## src/rtl/fetch_pkg.sv

```systemverilog
// Shared pipeline definitions: opcode constants, the bubble instruction and the fetch FSM states.
package fetch_pkg;

  localparam int OPCODE_W = 6;

  localparam logic [OPCODE_W-1:0] OP_NOP = 6'h00;
  localparam logic [OPCODE_W-1:0] OP_ALU = 6'h01;
  localparam logic [OPCODE_W-1:0] OP_LDI = 6'h02;
  localparam logic [OPCODE_W-1:0] OP_LD  = 6'h03;
  localparam logic [OPCODE_W-1:0] OP_ST  = 6'h04;
  localparam logic [OPCODE_W-1:0] OP_BR  = 6'h05;

  // NOP opcode with every operand/control field zero, so decode drives nothing active.
  localparam logic [15:0] BUBBLE_INSTR = {OP_NOP, 10'h000};

  typedef enum logic [1:0] {
    ST_IDLE,
    ST_REQ,
    ST_HOLD
  } fetch_state_t;

endpackage

```

## src/rtl/fetch_if.sv

```systemverilog
// Instruction-memory request/response bus between the fetch unit (master) and memory (slave).
interface fetch_if #(
  parameter int ADDR_W  = 16,
  parameter int INSTR_W = 16
);
  logic               imem_req;
  logic [ADDR_W-1:0]  imem_addr;
  logic [INSTR_W-1:0] imem_rdata;
  logic               imem_valid;

  modport master (output imem_req, imem_addr, input imem_rdata, imem_valid);
  modport slave  (input imem_req, imem_addr, output imem_rdata, imem_valid);
endinterface

```

## src/rtl/fetch_hold_buf.sv

```systemverilog
// One-entry word+pc buffer that parks a fetched word while the IF/ID register is stalled.
module fetch_hold_buf #(
  parameter int ADDR_W  = 16,
  parameter int INSTR_W = 16
) (
  input  logic               clk,
  input  logic               rst,
  input  logic               load,
  input  logic [INSTR_W-1:0] word_in,
  input  logic [ADDR_W-1:0]  pc_in,
  output logic [INSTR_W-1:0] word,
  output logic [ADDR_W-1:0]  pc
);

  always_ff @(posedge clk) begin
    if (rst) begin
      word <= '0;
      pc   <= '0;
    end else if (load) begin
      word <= word_in;
      pc   <= pc_in;
    end
  end

endmodule

```

## src/rtl/fetch_unit.sv

```systemverilog
// Instruction fetch stage: single-outstanding memory requests, IF/ID register, stall buffer, immediate capture.
// Optional FETCH_PERF_CNT_EN adds saturating fetched/bubble counters.
module fetch_unit
  import fetch_pkg::*;
#(
  parameter int ADDR_W  = 16,
  parameter int INSTR_W = 16
) (
  input  logic               clk,
  input  logic               rst,
  fetch_if.master            bus,
  input  logic               stall,
  input  logic               flush,
  output logic [INSTR_W-1:0] if_id_instr,
  output logic [ADDR_W-1:0]  if_id_pc,
  output logic               if_id_valid,
  output logic [INSTR_W-1:0] imm_word,
  output logic               imm_valid
`ifdef FETCH_PERF_CNT_EN
  ,
  output logic [15:0]        perf_fetched,
  output logic [15:0]        perf_bubbles
`endif
);

  localparam logic [INSTR_W-1:0] BUBBLE = {OP_NOP, {(INSTR_W-OPCODE_W){1'b0}}};

  fetch_state_t       state, state_nxt;
  logic [ADDR_W-1:0]  pc;
  logic               imm_pending;
  logic               accept, have_word, take_imm, buf_load;
  logic [INSTR_W-1:0] hold_word, word_sel;
  logic [ADDR_W-1:0]  hold_pc, pc_sel;

  fetch_hold_buf #(.ADDR_W(ADDR_W), .INSTR_W(INSTR_W)) u_hold (
    .clk     (clk),
    .rst     (rst),
    .load    (buf_load),
    .word_in (bus.imem_rdata),
    .pc_in   (pc),
    .word    (hold_word),
    .pc      (hold_pc)
  );

  assign bus.imem_req  = (state == ST_REQ);
  assign bus.imem_addr = pc;

  // A word is available either straight off the bus or from the stall buffer.
  assign accept    = (state == ST_REQ) && bus.imem_valid;
  assign have_word = accept || (state == ST_HOLD);
  assign word_sel  = (state == ST_HOLD) ? hold_word : bus.imem_rdata;
  assign pc_sel    = (state == ST_HOLD) ? hold_pc : pc;
  assign take_imm  = have_word && (flush || imm_pending);

  always_ff @(posedge clk) begin
    if (rst) state <= ST_IDLE;
    else     state <= state_nxt;
  end

  always_comb begin
    state_nxt = state;
    buf_load  = 1'b0;
    unique case (state)
      ST_IDLE: state_nxt = ST_REQ;
      ST_REQ: begin
        if (accept && !take_imm && stall) begin
          state_nxt = ST_HOLD;
          buf_load  = 1'b1;
        end
      end
      ST_HOLD: begin
        if (take_imm || !stall) state_nxt = ST_REQ;
      end
      default: state_nxt = ST_IDLE;
    endcase
  end

  always_ff @(posedge clk) begin
    if (rst) begin
      pc          <= '0;
      imm_pending <= 1'b0;
      imm_word    <= '0;
      imm_valid   <= 1'b0;
      if_id_instr <= BUBBLE;
      if_id_pc    <= '0;
      if_id_valid <= 1'b0;
    end else begin
      imm_valid <= 1'b0;
      if (accept) pc <= pc + ADDR_W'(1);
      // Immediates never enter IF/ID as valid; flush outranks stall on the register.
      if (take_imm) begin
        imm_word    <= word_sel;
        imm_valid   <= 1'b1;
        imm_pending <= 1'b0;
        if_id_instr <= BUBBLE;
        if_id_pc    <= pc_sel;
        if_id_valid <= 1'b0;
      end else if (flush && !imm_pending) begin
        imm_pending <= 1'b1;
        if_id_instr <= BUBBLE;
        if_id_valid <= 1'b0;
      end else if (!stall) begin
        if (have_word) begin
          if_id_instr <= word_sel;
          if_id_pc    <= pc_sel;
          if_id_valid <= 1'b1;
        end else begin
          if_id_instr <= BUBBLE;
          if_id_valid <= 1'b0;
        end
      end
    end
  end

`ifdef FETCH_PERF_CNT_EN
  function automatic logic [15:0] sat_inc16(input logic [15:0] v);
    return (v == 16'hFFFF) ? v : v + 16'd1;
  endfunction

  always_ff @(posedge clk) begin
    if (rst) begin
      perf_fetched <= '0;
      perf_bubbles <= '0;
    end else begin
      if (accept && !take_imm) perf_fetched <= sat_inc16(perf_fetched);
      if ((state != ST_IDLE) && !if_id_valid) perf_bubbles <= sat_inc16(perf_bubbles);
    end
  end
`endif

endmodule

```

## src/flat_wrapper.sv

```systemverilog
// flat-port wrapper written by rule: the top's interface ports become plain ports
module fetch_unit_flat import fetch_pkg::*;
#(
  parameter int ADDR_W  = 16,
  parameter int INSTR_W = 16
)
  (clk, rst, stall, flush, if_id_instr, if_id_pc, if_id_valid, imm_word, imm_valid, bus_imem_req, bus_imem_addr, bus_imem_rdata, bus_imem_valid);
  fetch_if #(.ADDR_W(ADDR_W), .INSTR_W(INSTR_W)) bus_i ();
  input  logic clk;
  input  logic rst;
  input  logic stall;
  input  logic flush;
  output logic [INSTR_W-1:0] if_id_instr;
  output logic [ADDR_W-1:0] if_id_pc;
  output logic if_id_valid;
  output logic [INSTR_W-1:0] imm_word;
  output logic imm_valid;
  output wire logic [$bits(bus_i.imem_req)-1:0] bus_imem_req;
  output wire logic [$bits(bus_i.imem_addr)-1:0] bus_imem_addr;
  input wire logic [$bits(bus_i.imem_rdata)-1:0] bus_imem_rdata;
  input wire logic [$bits(bus_i.imem_valid)-1:0] bus_imem_valid;
  assign bus_imem_req = bus_i.imem_req;
  assign bus_imem_addr = bus_i.imem_addr;
  assign bus_i.imem_rdata = bus_imem_rdata;
  assign bus_i.imem_valid = bus_imem_valid;
  fetch_unit #(.ADDR_W(ADDR_W), .INSTR_W(INSTR_W)) u_core (.clk(clk), .rst(rst), .bus(bus_i), .stall(stall), .flush(flush), .if_id_instr(if_id_instr), .if_id_pc(if_id_pc), .if_id_valid(if_id_valid), .imm_word(imm_word), .imm_valid(imm_valid));
endmodule
```

## config.mk

```make
export PLATFORM = ihp-sg13g2
export DESIGN_NAME = fetch_unit_flat
export DESIGN_NICKNAME = d
export VERILOG_FILES = /design/src/rtl/fetch_pkg.sv /design/src/rtl/fetch_if.sv /design/src/rtl/fetch_hold_buf.sv /design/src/rtl/fetch_unit.sv /design/src/flat_wrapper.sv
export SDC_FILE = /design/constraint.sdc
export NUM_CORES = 1
export LEC_CHECK = 0
export BUFFER_PORTS_ARGS = -buffer_cell sg13g2_buf_2
export CORE_MARGIN = 35
export CORE_UTILIZATION = 35
export DETAILED_ROUTE_END_ITERATION = 16
export GPL_TIMING_DRIVEN = 0
export SLEW_MARGIN = 5
export SYNTH_ARGS = -nofsm -noshare
export SYNTH_HDL_FRONTEND = slang
export SYNTH_SLANG_ARGS = --single-unit
```

## constraint.sdc

```tcl
create_clock -name clk -period 1.2 [get_ports clk]
set_input_delay 0.12 -clock clk [delete_from_list [all_inputs] [get_ports clk]]
set_output_delay 0.12 -clock clk [all_outputs]
set_load 0.02 [all_outputs]
```

==> Word level (Yosys, flattened, before mapping) <==
Index checks and enable logic that the tools add are counted.
W data, S select, Z words.
{ "word_totals": {"word_cells": 48, "ramBits": 0, "n_memories": 0, "latchBits": 0, "rom_bits": 0, "in_bits": 21, "out_inout_bits": 67, "regBits": 101} }
{ "classes": {"mul": 0, "muxes": 14, "add_sub_neg": 1, "reduce_logical": 17, "n_bitwise": 0, "magnitude_cmp": 0, "n_div": 0, "shifts": 0, "eq_ne": 6} }
{ "ops": {"columns": ["cell", "count"], "rows": [
  ["$mux W16", 7],
  ["$add A16 B1 Y16 const B", 1],
  ["$ne A2 B1 Y1 const B", 3],
  ["$pmux W2 S3", 1],
  ["$logic_and A1 B1 Y1", 5],
  ["$mux W1", 4],
  ["$mux W2", 2],
  ["$logic_not A1 Y1", 3],
  ["$logic_or A1 B1 Y1", 3],
  ["$reduce_and A3 Y1", 1],
  ["$reduce_or A3 Y1", 1],
  ["$eq A2 B1 Y1 const B", 1],
  ["$eq A2 B2 Y1 const B", 1],
  ["$logic_not A2 Y1", 1],
  ["$ne A2 B2 Y1 const B", 1],
  ["$reduce_and A2 Y1", 1],
  ["$reduce_bool A2 Y1", 1],
  ["$reduce_or A2 Y1", 1]
]} }

==> Longest topological paths before layout <==
Gate-level depths: netlist of the first run.
{ "logic_depth": {"depth_word": 9, "ltp_mapped": 8} }

==> By module <==
From an unflattened synthesis of the first run, not the netlist that was laid out.
{ "unflattened": {"cells_unflattened": 503, "hier_area_um2": 9195.3} }
{ "by_module_without_submodules": {"columns": ["module", "n_inst", "area_per_inst_um2", "seq_area_each_um2", "cells_per_inst"], "rows": [
  ["fetch_unit", 1, 6361.2, 3380.2, 363],
  ["fetch_hold_buf", 1, 2834.1, 1567.6, 140]
]} }

==> Least setup slack after synthesis of the first run <==
OpenSTA, ideal clock, no wires.
{ "synth_path": {"kind": "reg-to-reg", "start": "register u_core.pc[3] (netlist: u_core.bus.imem_addr[3])", "end": "register u_core.pc[15] (netlist: u_core.bus.imem_addr[15])", "required_time_ps": 1078, "period_less_slack_ps": 1124, "setup_slack_ps": 76, "arrival_ps": 1003, "stages_incl_launch_ff": 5, "cell_sequence": "dfrbpq_1 -> nand4_1 -> or3_1 -> nor4_1 -> mux2_1"} }
{ "synth_between": {"elab_chain_cells": 1} }
{ "synth_rtl": {"columns": ["item", "line_no", "source"], "rows": [
  ["from (decl)", "fetch_unit.sv:29", "logic [ADDR_W-1:0] pc;"],
  ["from (signal assigned)", "fetch_unit.sv:89", "if (accept) pc <= pc + ADDR_W'(1);"],
  ["$add A16 B1 Y16", "fetch_unit.sv:89", null]
]} }
No other way between the ends.
A chain may end at the register's enable or synchronous reset.

==> Worst setup path after layout of the first run <==
{ "layout_path": {"start": "register u_core.state[0]", "end": "register u_core.pc[14] (netlist: u_core.bus.imem_addr[14])"} }
{ "layout_between": {"elab_chain_cells": 2} }
{ "layout_rtl": {"columns": ["item", "line_no", "source"], "rows": [
  ["from (decl)", "fetch_unit.sv:28", "fetch_state_t state, state_nxt;"],
  ["from (signal assigned)", "fetch_unit.sv:57", "else state <= state_nxt;"],
  ["$eq A2 B1 Y1", "fetch_unit.sv:49", "assign accept = (state == ST_REQ) && bus.imem_valid;"],
  ["$logic_and A1 B1 Y1", "fetch_unit.sv:49", null]
]} }
No other way between the ends.

==> flow_metrics.env, run 1 <==
export IMPL_drc=0
export IMPL_drive_gt1_share_pct=31.7
export IMPL_grt_pass1_vias=4487
export IMPL_fin_cells=788
export IMPL_dpl_hpwl_mm=17.5
export IMPL_dieWidth_um=232
export IMPL_metal3_length_mm=9.77
export IMPL_design_core_area_um2=25800
export IMPL_worstPathArrival_ns=1.34
export IMPL_cts_root_buf="buf_8"
export IMPL_max_freq_ghz=0.853
export IMPL_critPathLaunchType="flip-flop"
export IMPL_netlist_area_um2=9240
export IMPL_postSynthAreaPerCell_um2=18.4
export IMPL_ant_nets=0
export IMPL_placed_cells=720
export IMPL_die_h_um=232
export IMPL_gp_congestion=0.498
export IMPL_clkLatencyLatePin_ns=0.30
export IMPL_layout_nets=800
export IMPL_p_per_area_nw_per_um2=636
export IMPL_yosys_warnings=1
export IMPL_ys_types=34
export IMPL_period_share_pct=97.6
export IMPL_dp_slack_ns=-0.574
export IMPL_hp_class="input pin to flip-flop"
export IMPL_yosys_top_cells_count="101 x dfrbpq_1, 77 x nand2_1, 45 x a21oi_1"
export IMPL_fin_crit_ns=1.17
export IMPL_fin_worst_skew_ns=0.00968
export IMPL_worstMarginPinSlew_ns=0.294
export IMPL_setup_viol=0
export IMPL_post_synth_top_area_cell="dfrbpq_1"
export IMPL_die_area_um2=54000
export IMPL_cts_tree="done"
export IMPL_avgRoutedWirePerCell_um=28.6
export IMPL_grt_max_degree=17
export IMPL_vias=4301
export IMPL_area_growth_pct=40.2
export IMPL_antenna_found_initial=0
export IMPL_row_count=42
export IMPL_violations="max-fanout violations"
export IMPL_finalMaxSlewViolations=0
export IMPL_hold_worst_slack_ns=0.0182
export IMPL_crit_top_cell="or3_1"
export IMPL_crit_slowest_cell="dfrbpq_2"
export IMPL_critPathMaxFanout=8
export IMPL_initial_core_util_pct=35.9
export IMPL_htree_levels=4
export IMPL_synth_seq_cells=101
export IMPL_port_buffers=86
export IMPL_grt_pass1_wl_mm=33.4
export IMPL_synthTopCellsByArea="dfrbpq_1 54%, mux2_1 6.5%, nand2_1 6.1%"
export IMPL_clock_path_buffers=2
export IMPL_end_kind="flip-flop"
export IMPL_dr_pass1_iters=4
export IMPL_cts_buffers_inserted=17
export IMPL_seq_area_frac_synth_pct=53.6
export IMPL_peakVddDrop_v=0.0224
export IMPL_grt_ovfl_total=0
export IMPL_wl_metal2_mm=12.2
export IMPL_slew_headroom_pct=88.3
export IMPL_routed_via_density=5.46
export IMPL_num_antenna_cells=0
export IMPL_synth_most_common_cell="dfrbpq_1"
export IMPL_status="finished, violations left"
export IMPL_cp_top_family="simple AND/OR/NAND/NOR gates"
export IMPL_clock_sinks=101
export IMPL_track_usage_pct=5.43
export IMPL_postSynthCellCount=501
export IMPL_fin_tns_setup_ns=0
export IMPL_synth_top_area_share_pct=53.6
export IMPL_crit_type="flip-flop to flip-flop"
export IMPL_io_pins=88
export IMPL_critPathBufInv=4
export IMPL_drtIter0Drc=209
export IMPL_path_cells="nand3b_1, buf_4, buf_1, or3_1, buf_2, buf_8, or3_1, a21oi_2"
export IMPL_nWellTaps=0
export IMPL_p_leak_uw=0.897
export IMPL_hold_violations=0
export IMPL_worst_slack_ns=0.0282
export IMPL_final_util_pct=50.3
export IMPL_drv_fanout=1
export IMPL_cts_clk_slew_worst_paths_ns=0.03
export IMPL_maxCapViolations=0
export IMPL_cpPeakStageDelay_ns=0.20
export IMPL_yosys_most_used_dff="dfrbpq_1"
export IMPL_wl_metal4_um=515
export IMPL_worstPathRequired_ns=1.37
export IMPL_drt_total_wl_mm=22.5
export IMPL_rsz0062_at_grt="yes"
cells by family after synthesis:
family	synth area share (%)
buffers and inverters	6.62
other	0.0786
AOI/OAI and AO/OA	12.5
xor gates and xnor gates	1.10
and+or+nand+nor	19.6
muxes	6.48
DFF	53.6
worst paths after layout:
path / cells after the start / slack [ns] / end / from
max: 8 / 0.03 / u_core.bus.imem_addr[14]$_SDFFE_PP0P_ / u_core.state[0]$_SDFFE_PP0P_
min: 3 / 0.02 / u_core.u_hold.word[5]$_SDFFE_PP0P_ / bus_imem_rdata[5]
min reg2reg: 2 / 0.30 / u_core.if_id_instr[7]$_SDFFE_PP0N_ / u_core.if_id_instr[7]$_SDFFE_PP0N_
max reg2reg: 8 / 0.03 / u_core.bus.imem_addr[14]$_SDFFE_PP0P_ / u_core.state[0]$_SDFFE_PP0P_
placed cells by master, fill, tap and decap left out, types with 2 or more instances in the layout:
cell,netlist,layout
nor3_1,4,4
buf_8,10,26
nand2_2,30,38
inv_1,10,21
mux2_1,33,33
xnor2_1,7,7
nor2_1,13,12
buf_2,12,101
tiehi,1,101
dlygate4sd3_1,0,13
buf_4,1,7
or3_1,6,6
buf_1,20,47
nor2_2,1,2
nand2b_1,18,18
dfrbpq_1,101,95
nand3b_1,3,3
nand3_1,19,19
nor4_2,2,4
a21oi_2,30,38
and2_1,15,15
buf_16,1,26
a21o_1,16,16
nand2_1,77,69
o21ai_1,9,9
a21oi_1,45,37
nand4_1,7,7
dfrbpq_2,0,6
layer usage:
| layer | up-vias | GRT usage (%) | part of all wire, % |
|---|---|---|---|
| Metal3 | 87 | 8.58 | 43 |
| Metal5 | - | 0 | 0 |
| Metal4 | 0 | 0 | 2.3 |
| Metal1 | 2239 | - | - |
| Metal2 | 1975 | 13.6 | 54 |
power breakdown:
group	total [uW]	internal, uW	switching, uW
sequential	4650	4630	21.0
combinational	527	244	283
clock	3060	2020	1030
total	8230	6890	1340
through the flow:
| step | instance area [um^2] | power [uW] |
|---|---|---|
| floorplan | 9960 | 4920 |
| global placement | 10700 | 5050 |
| detailed placement | 11000 | 5080 |
| CTS | 12600 | 8250 |
| global route | 12900 | 8470 |
| finish | 12900 | 8230 |
cell type report:
class / instances / area, um^2
clock buffer: 17 / 749
sequential: 101 / 4960
inverter: 11 / 61.7
tie: 101 / 733
timing repair buffer: 163 / 1900
fill: 1450 / 12800
clock inverter: 11 / 59.9
buffer: 40 / 715
multi-input combinational: 344 / 3770
tightest hold or removal path: cells and delay by family:
family | cells | cell delay (ns)
AOI/OAI and AO/OA | 1 | 0.05
buffers and inverters | 1 | 0.07
and+or+nand+nor | 1 | 0.04
sequential cells by signal, summed over array words and instances (netlist names):
| register | flops |
|---|---|
| u_core.bus.imem_addr | 16 |
| u_core.if_id_instr | 16 |
| u_core.if_id_pc | 16 |
| u_core.if_id_valid | 1 |
| u_core.imm_pending | 1 |
| u_core.imm_valid | 1 |
| u_core.imm_word | 16 |
| u_core.state | 2 |
| u_core.u_hold.pc | 16 |
| u_core.u_hold.word | 16 |
timing repair:
item / CTS / global route
endpoints found under the setup margin: 93 / 88
hold buffers: 13 / 0
setup buffers: 21 / 11
pin swaps: 27 / 19
resized for setup: 66 / 50
hold endpoints to repair: 13 / 0
Note: power is estimated with default switching activity, not from simulation.
==> run 2, diff against run 1 <==
- SKIP_CTS_REPAIR_TIMING: unset -> 1
- SYNTH_HIERARCHICAL: unset -> 1
==> flow_metrics.env, run 2 <==
export IMPL_critPathLaunchType="flip-flop"
export IMPL_synthXorXnorAreaFrac_pct=1.26
export IMPL_track_usage_pct=5.19
export IMPL_routed_via_density=5.48
export IMPL_vias=4297
export IMPL_netlist_area_um2=9200
export IMPL_grt_max_degree=17
export IMPL_status="finished, violations left"
export IMPL_max_freq_ghz=0.818
export IMPL_die_area_um2=53900
export IMPL_drc=0
export IMPL_clock_sinks=101
export IMPL_synth_top_area_share_pct=53.8
export IMPL_nWellTaps=0
export IMPL_final_util_pct=49.0
export IMPL_hp_class="input pin to flip-flop"
export IMPL_placed_cells=722
export IMPL_setup_viol=8
export IMPL_fin_cells=784
export IMPL_dpl_hpwl_mm=17.3
export IMPL_postSynthAreaPerCell_um2=18.3
export IMPL_dr_pass1_iters=4
export IMPL_final_common_cell="buf_2"
export IMPL_period_share_pct=102
export IMPL_gp_congestion=0.518
export IMPL_register_area_um2=4960
export IMPL_synth_most_common_cell="dfrbpq_1"
export IMPL_critPathMaxFanout=8
export IMPL_p_leak_uw=0.900
export IMPL_synthMuxAreaShare_pct=6.71
export IMPL_antenna_found_initial=0
export IMPL_fillers=1493
export IMPL_synth_compound_area_share_pct=10.2
export IMPL_drive_gt1_share_pct=26.8
export IMPL_yosys_top_cells_count="101 x dfrbpq_1, 69 x nand2_1, 49 x nand2b_1"
export IMPL_avgRoutedWirePerCell_um=28.0
export IMPL_postPlaceCellArea_um2=10900
export IMPL_design_core_area_um2=25700
export IMPL_htree_levels=4
export IMPL_ys_types=33
export IMPL_grt_ovfl_total=0
export IMPL_crit_slowest_cell="dfrbpq_2"
export IMPL_io_pins=88
export IMPL_cts_root_buf="buf_8"
export IMPL_cp_top_family="simple AND/OR/NAND/NOR gates"
export IMPL_die_h_um=232
export IMPL_yosys_most_used_dff="dfrbpq_1"
export IMPL_cpPeakStageDelay_ns=0.21
export IMPL_synth_comb_area_leader="simple AND/OR/NAND/NOR gates"
export IMPL_fin_crit_ns=1.22
export IMPL_peakVddDrop_v=0.00983
export IMPL_p_per_area_nw_per_um2=662
export IMPL_layout_nets=796
export IMPL_synth_seq_cells=101
export IMPL_initial_core_util_pct=35.8
export IMPL_num_antenna_cells=0
export IMPL_worstMarginPinSlew_ns=0.291
export IMPL_drv_fanout=1
export IMPL_synth_simple_area_share_pct=22.0
export IMPL_row_count=42
export IMPL_layout_common_cells="102 x buf_2, 101 x tiehi, 95 x dfrbpq_1"
export IMPL_critPathBufInv=4
export IMPL_cts_tree="done"
export IMPL_cts_clk_slew_worst_paths_ns=0.03
export IMPL_worstPathRequired_ns=1.38
export IMPL_multi_input_area_um2=3760
export IMPL_grt_pass1_vias=4307
export IMPL_maxCapViolations=0
export IMPL_finalMaxSlewViolations=0
export IMPL_worst_slack_ns=-0.0220
export IMPL_port_buffers=85
export IMPL_final_area_um2=12600
export IMPL_ant_nets=0
export IMPL_fin_worst_skew_ns=0.0162
export IMPL_drt_total_wl_mm=21.9
export IMPL_seq_area_frac_synth_pct=53.8
export IMPL_path_cells="nand3b_1, buf_4, buf_1, or4_1, buf_4, buf_8, or3_1, a21oi_2"
export IMPL_postSynthCellCount=503
export IMPL_area_growth_pct=36.8
export IMPL_crit_type="flip-flop to flip-flop"
export IMPL_violations="max-fanout violations, negative setup slack"
export IMPL_post_synth_top_area_cell="dfrbpq_1"
export IMPL_hold_violations=0
export IMPL_synthTopCellsByArea="dfrbpq_1 54%, mux2_1 6.7%, nand2_1 5.4%"
export IMPL_rsz0062_at_grt="yes"
export IMPL_clock_path_buffers=2
export IMPL_slew_headroom_pct=88.4
export IMPL_end_kind="flip-flop"
export IMPL_yosys_warnings=5
export IMPL_grt_pass1_wl_mm=31.5
export IMPL_clkLatencyLatePin_ns=0.31
export IMPL_drtIter0Drc=229
export IMPL_crit_top_cell="buf_4"
export IMPL_dieWidth_um=232
export IMPL_cts_buffers_inserted=17
export IMPL_worstPathArrival_ns=1.41
[run 2: changes by cell type after synthesis, sizes merged, moves of 14 or more]
cell and delta:
a21o -14, nand2 -37, nand2b +31, nor3 +16, nand3b +17, and2 -14
nor2 +33
[run 2: stage by stage]
| step | power [uW] | setup slack [ns] | setup TNS [ns] | hold slack (ns) |
|---|---|---|---|---|
| 2_1_floorplan | 5010 | 0.0521 | 0 | 0.222 |
| 3_3_place_gp | 5150 | -0.170 | -3.56 | 0.276 |
| 3_5_place_dp | 5190 | -0.668 | -32.50 | 0.285 |
| 4_1_cts | 8250 | -0.642 | -32.43 | -0.0426 |
| 5_1_grt | 8590 | -0.0540 | -1.16 | 0.00488 |
| 6_report | 8330 | -0.0220 | -0.0504 | 0.0115 |
[run 2: cell type report]
class / instances / area share [%]
sequential: 101 / 39.4
tie: 101 / 5.83
multi-input combinational: 356 / 29.9
timing repair buffer: 154 / 13.6
clock inverter: 11 / 0.476
clock buffer: 17 / 5.96
buffer: 37 / 4.60
inverter: 7 / 0.303
[run 2: power breakdown]
| group | switching [uW] | total [uW] | internal [uW] |
|---|---|---|---|
| clock | 1020 | 3050 | 2030 |
| sequential | 27.5 | 4670 | 4650 |
| combinational | 315 | 601 | 286 |
| total | 1370 | 8330 | 6960 |
[run 2: path summary, 6_finish.rpt]
kind,from,to,slack [ns],cells past startpoint
min,bus_imem_rdata[3],u_core/u_hold/word[3]$_SDFFE_PP0P_,0.01,3
max,u_core/state[1]$_SDFFE_PP0P_,u_core/bus.imem_addr[12]$_SDFFE_PP0P_,-0.02,8
max reg2reg,u_core/state[1]$_SDFFE_PP0P_,u_core/bus.imem_addr[12]$_SDFFE_PP0P_,-0.02,8
min reg2reg,u_core/if_id_instr[3]$_SDFFE_PP0N_,u_core/if_id_instr[3]$_SDFFE_PP0N_,0.30,2
[run 2: logic make-up (layout without fill, tap and decap cells)]
group / Yosys count / after routing
compound gates: 84 / 84
xor+xnor: 8 / 8
buf+inv: 44 / 226
flops: 101 / 101
mux: 34 / 34
other cells: 2 / 101
simple gates: 230 / 230
[run 2: metal layers]
metal | routed length [um] | vias to the layer above | track usage, %
Metal2 | 11500 | 1977 | 12.8
Metal1 | - | 2217 | -
Metal4 | 723 | 2 | 0
Metal5 | 19 | - | 0
Metal3 | 9720 | 101 | 8.33
[run 2: worst min-delay path, cell delays in order]
cell,delay (ns)
buf_2,0.07
nand2_2,0.04
a21oi_2,0.04
==> run 3, diff against run 2 <==
- HOLD_SLACK_MARGIN: unset -> 0.12
- SETUP_SLACK_MARGIN: unset -> 0.4
==> flow_metrics.env, run 3 (synthesized netlist as in run 2, its figures left out) <==
export IMPL_dr_pass1_iters=4
export IMPL_die_h_um=232
export IMPL_gp_congestion=0.507
export IMPL_clock_path_buffers=2
export IMPL_clock_sinks=101
export IMPL_final_area_um2=15000
export IMPL_nWellTaps=0
export IMPL_dpl_hpwl_mm=17.6
export IMPL_worst_slack_ns=-0.0221
export IMPL_finalPower_uw=8690
export IMPL_track_usage_pct=5.26
export IMPL_worstPathRequired_ns=1.37
export IMPL_max_freq_ghz=0.818
export IMPL_drv_fanout=1
export IMPL_fin_crit_ns=1.22
export IMPL_worstPathArrival_ns=1.39
export IMPL_clkLatencyLatePin_ns=0.31
export IMPL_grt_ovfl_total=0
export IMPL_initial_core_util_pct=35.8
export IMPL_rsz0062_at_grt="yes"
export IMPL_grt_pass1_wl_mm=31.6
export IMPL_drt_total_wl_mm=24.5
export IMPL_crit_top_cell="buf_16"
export IMPL_hold_violations=0
export IMPL_cts_root_buf="buf_8"
export IMPL_layout_nets=851
export IMPL_fin_cells=843
export IMPL_crit_slowest_cell="dfrbpq_2"
export IMPL_avgRoutedWirePerCell_um=29.0
export IMPL_slew_headroom_pct=87.3
export IMPL_period_share_pct=102
export IMPL_maxCapViolations=0
export IMPL_die_area_um2=53900
export IMPL_critPathLaunchType="flip-flop"
export IMPL_area_growth_pct=62.7
export IMPL_htree_levels=4
export IMPL_regToRegSetupSlack_ns=-0.02
export IMPL_timing_rr_end="u_core/bus.imem_addr[6]$_SDFFE_PP0P_"
export IMPL_crit_type="flip-flop to flip-flop"
export IMPL_layout_common_cells="101 x tiehi, 81 x dfrbpq_1, 75 x buf_2"
export IMPL_r2r_start="u_core/state[1]$_SDFFE_PP0P_"
export IMPL_row_count=42
export IMPL_setup_viol=6
export IMPL_cts_clk_slew_worst_paths_ns=0.03
export IMPL_hold_depth=5
export IMPL_metal3_length_mm=9.65
export IMPL_p_leak_uw=0.835
export IMPL_critPathMaxFanout=6
export IMPL_violations="max-fanout violations, negative setup slack"
export IMPL_ant_nets=0
export IMPL_grt_pass1_vias=4301
export IMPL_port_buffers=85
export IMPL_cts_buffers_inserted=17
export IMPL_holdPathEnd="u_core/if_id_instr[0]$_SDFFE_PP0N_"
export IMPL_placed_cells=722
export IMPL_cts_tree="done"
export IMPL_finalMaxSlewViolations=0
export IMPL_final_util_pct=58.3
export IMPL_wl_metal2_mm=14.3
export IMPL_routed_via_density=5.41
export IMPL_design_core_area_um2=25700
export IMPL_hp_class="input pin to flip-flop"
export IMPL_vias=4564
export IMPL_final_common_cell="tiehi"
export IMPL_drtIter0Drc=254
export IMPL_drive_gt1_share_pct=39.7
export IMPL_dieWidth_um=232
export IMPL_fin_worst_skew_ns=0.0161
export IMPL_cpPeakStageDelay_ns=0.20
export IMPL_reg2reg_depth=8
export IMPL_end_kind="flip-flop"
export IMPL_io_pins=88
export IMPL_postPlaceCellArea_um2=11400
export IMPL_num_antenna_cells=0
export IMPL_wl_metal4_um=482
export IMPL_peakVddDrop_v=0.0116
export IMPL_worstMarginPinSlew_ns=0.319
export IMPL_path_cells="nand3b_1, buf_4, buf_16, buf_8, buf_16, nor4_2, xnor2_1, nor2_1"
export IMPL_drc=0
export IMPL_routed_top_layer="Metal5"
export IMPL_grt_max_degree=17
export IMPL_p_per_area_nw_per_um2=581
export IMPL_antenna_found_initial=0
export IMPL_min_delay_start="rst"
export IMPL_status="finished, violations left"
## run 3: cell types whose count changed in the layout (fill, tap and decap cells not counted), moves of 21 or more
cell | previous run | this run
buf_1 | 46 | 70
nor2_1 | 45 | 15
nand2_2 | 6 | 38
buf_8 | 20 | 41
buf_2 | 102 | 75
nor2_2 | 2 | 32
nand2_1 | 64 | 32
buf_16 | 23 | 52
## run 3: critical path: cells and delay by family, from the launching register on
kind	cells	cell delay (ns)
xor gates and xnor gates	1	0.13
buffers and inverters	4	0.36
DFF	1	0.20
and+or+nand+nor	3	0.38
## run 3: routing by layer
| metal | GRT usage [%] | vias up |
|---|---|---|
| Metal1 | - | 2332 |
| Metal5 | 0 | - |
| Metal3 | 7.87 | 90 |
| Metal4 | 0 | 2 |
| Metal2 | 13.8 | 2140 |
## run 3: worst max-delay path by stage
stage,from,end,slack (ns)
after detailed placement,stall,u_core/u_hold/word[12]$_SDFFE_PP0P_,-0.70
after floorplan,u_core/bus.imem_addr[2]$_SDFFE_PP0P_,u_core/bus.imem_addr[15]$_SDFFE_PP0P_,0.13
final,u_core/state[1]$_SDFFE_PP0P_,u_core/bus.imem_addr[6]$_SDFFE_PP0P_,-0.02
after global placement,bus_imem_valid,u_core/bus.imem_addr[15]$_SDFFE_PP0P_,0.01
after global routing,u_core/state[1]$_SDFFE_PP0P_,u_core/bus.imem_addr[6]$_SDFFE_PP0P_,-0.15
after CTS,u_core/imm_pending$_SDFFE_PP0P_,u_core/u_hold/word[9]$_SDFFE_PP0P_,-0.63
## run 3: cell type report
type	instances	area, um^2
clock buffer	21	778
clock inverter	11	59.9
buffer	37	824
timing repair buffer	209	3370
multi-input combinational	356	4180
tie	101	733
sequential	101	4980
inverter	7	38.1
fill	1250	10700
## run 3: stage by stage
stage	setup WS, ns	TNS [ns]	hold slack, ns
floorplan	0.132	0	0.215
global placement	0.0136	0	0.287
detailed placement	-0.702	-29.82	0.290
CTS	-0.625	-27.69	-0.0254
global route	-0.151	-3.16	0.0853
finish	-0.0221	-0.0920	0.130
## run 3: report_power, final
part | internal (uW) | switching [uW]
logic | 493 | 396
clock network | 2060 | 1060
registers | 4650 | 30.6
total | 7210 | 1480
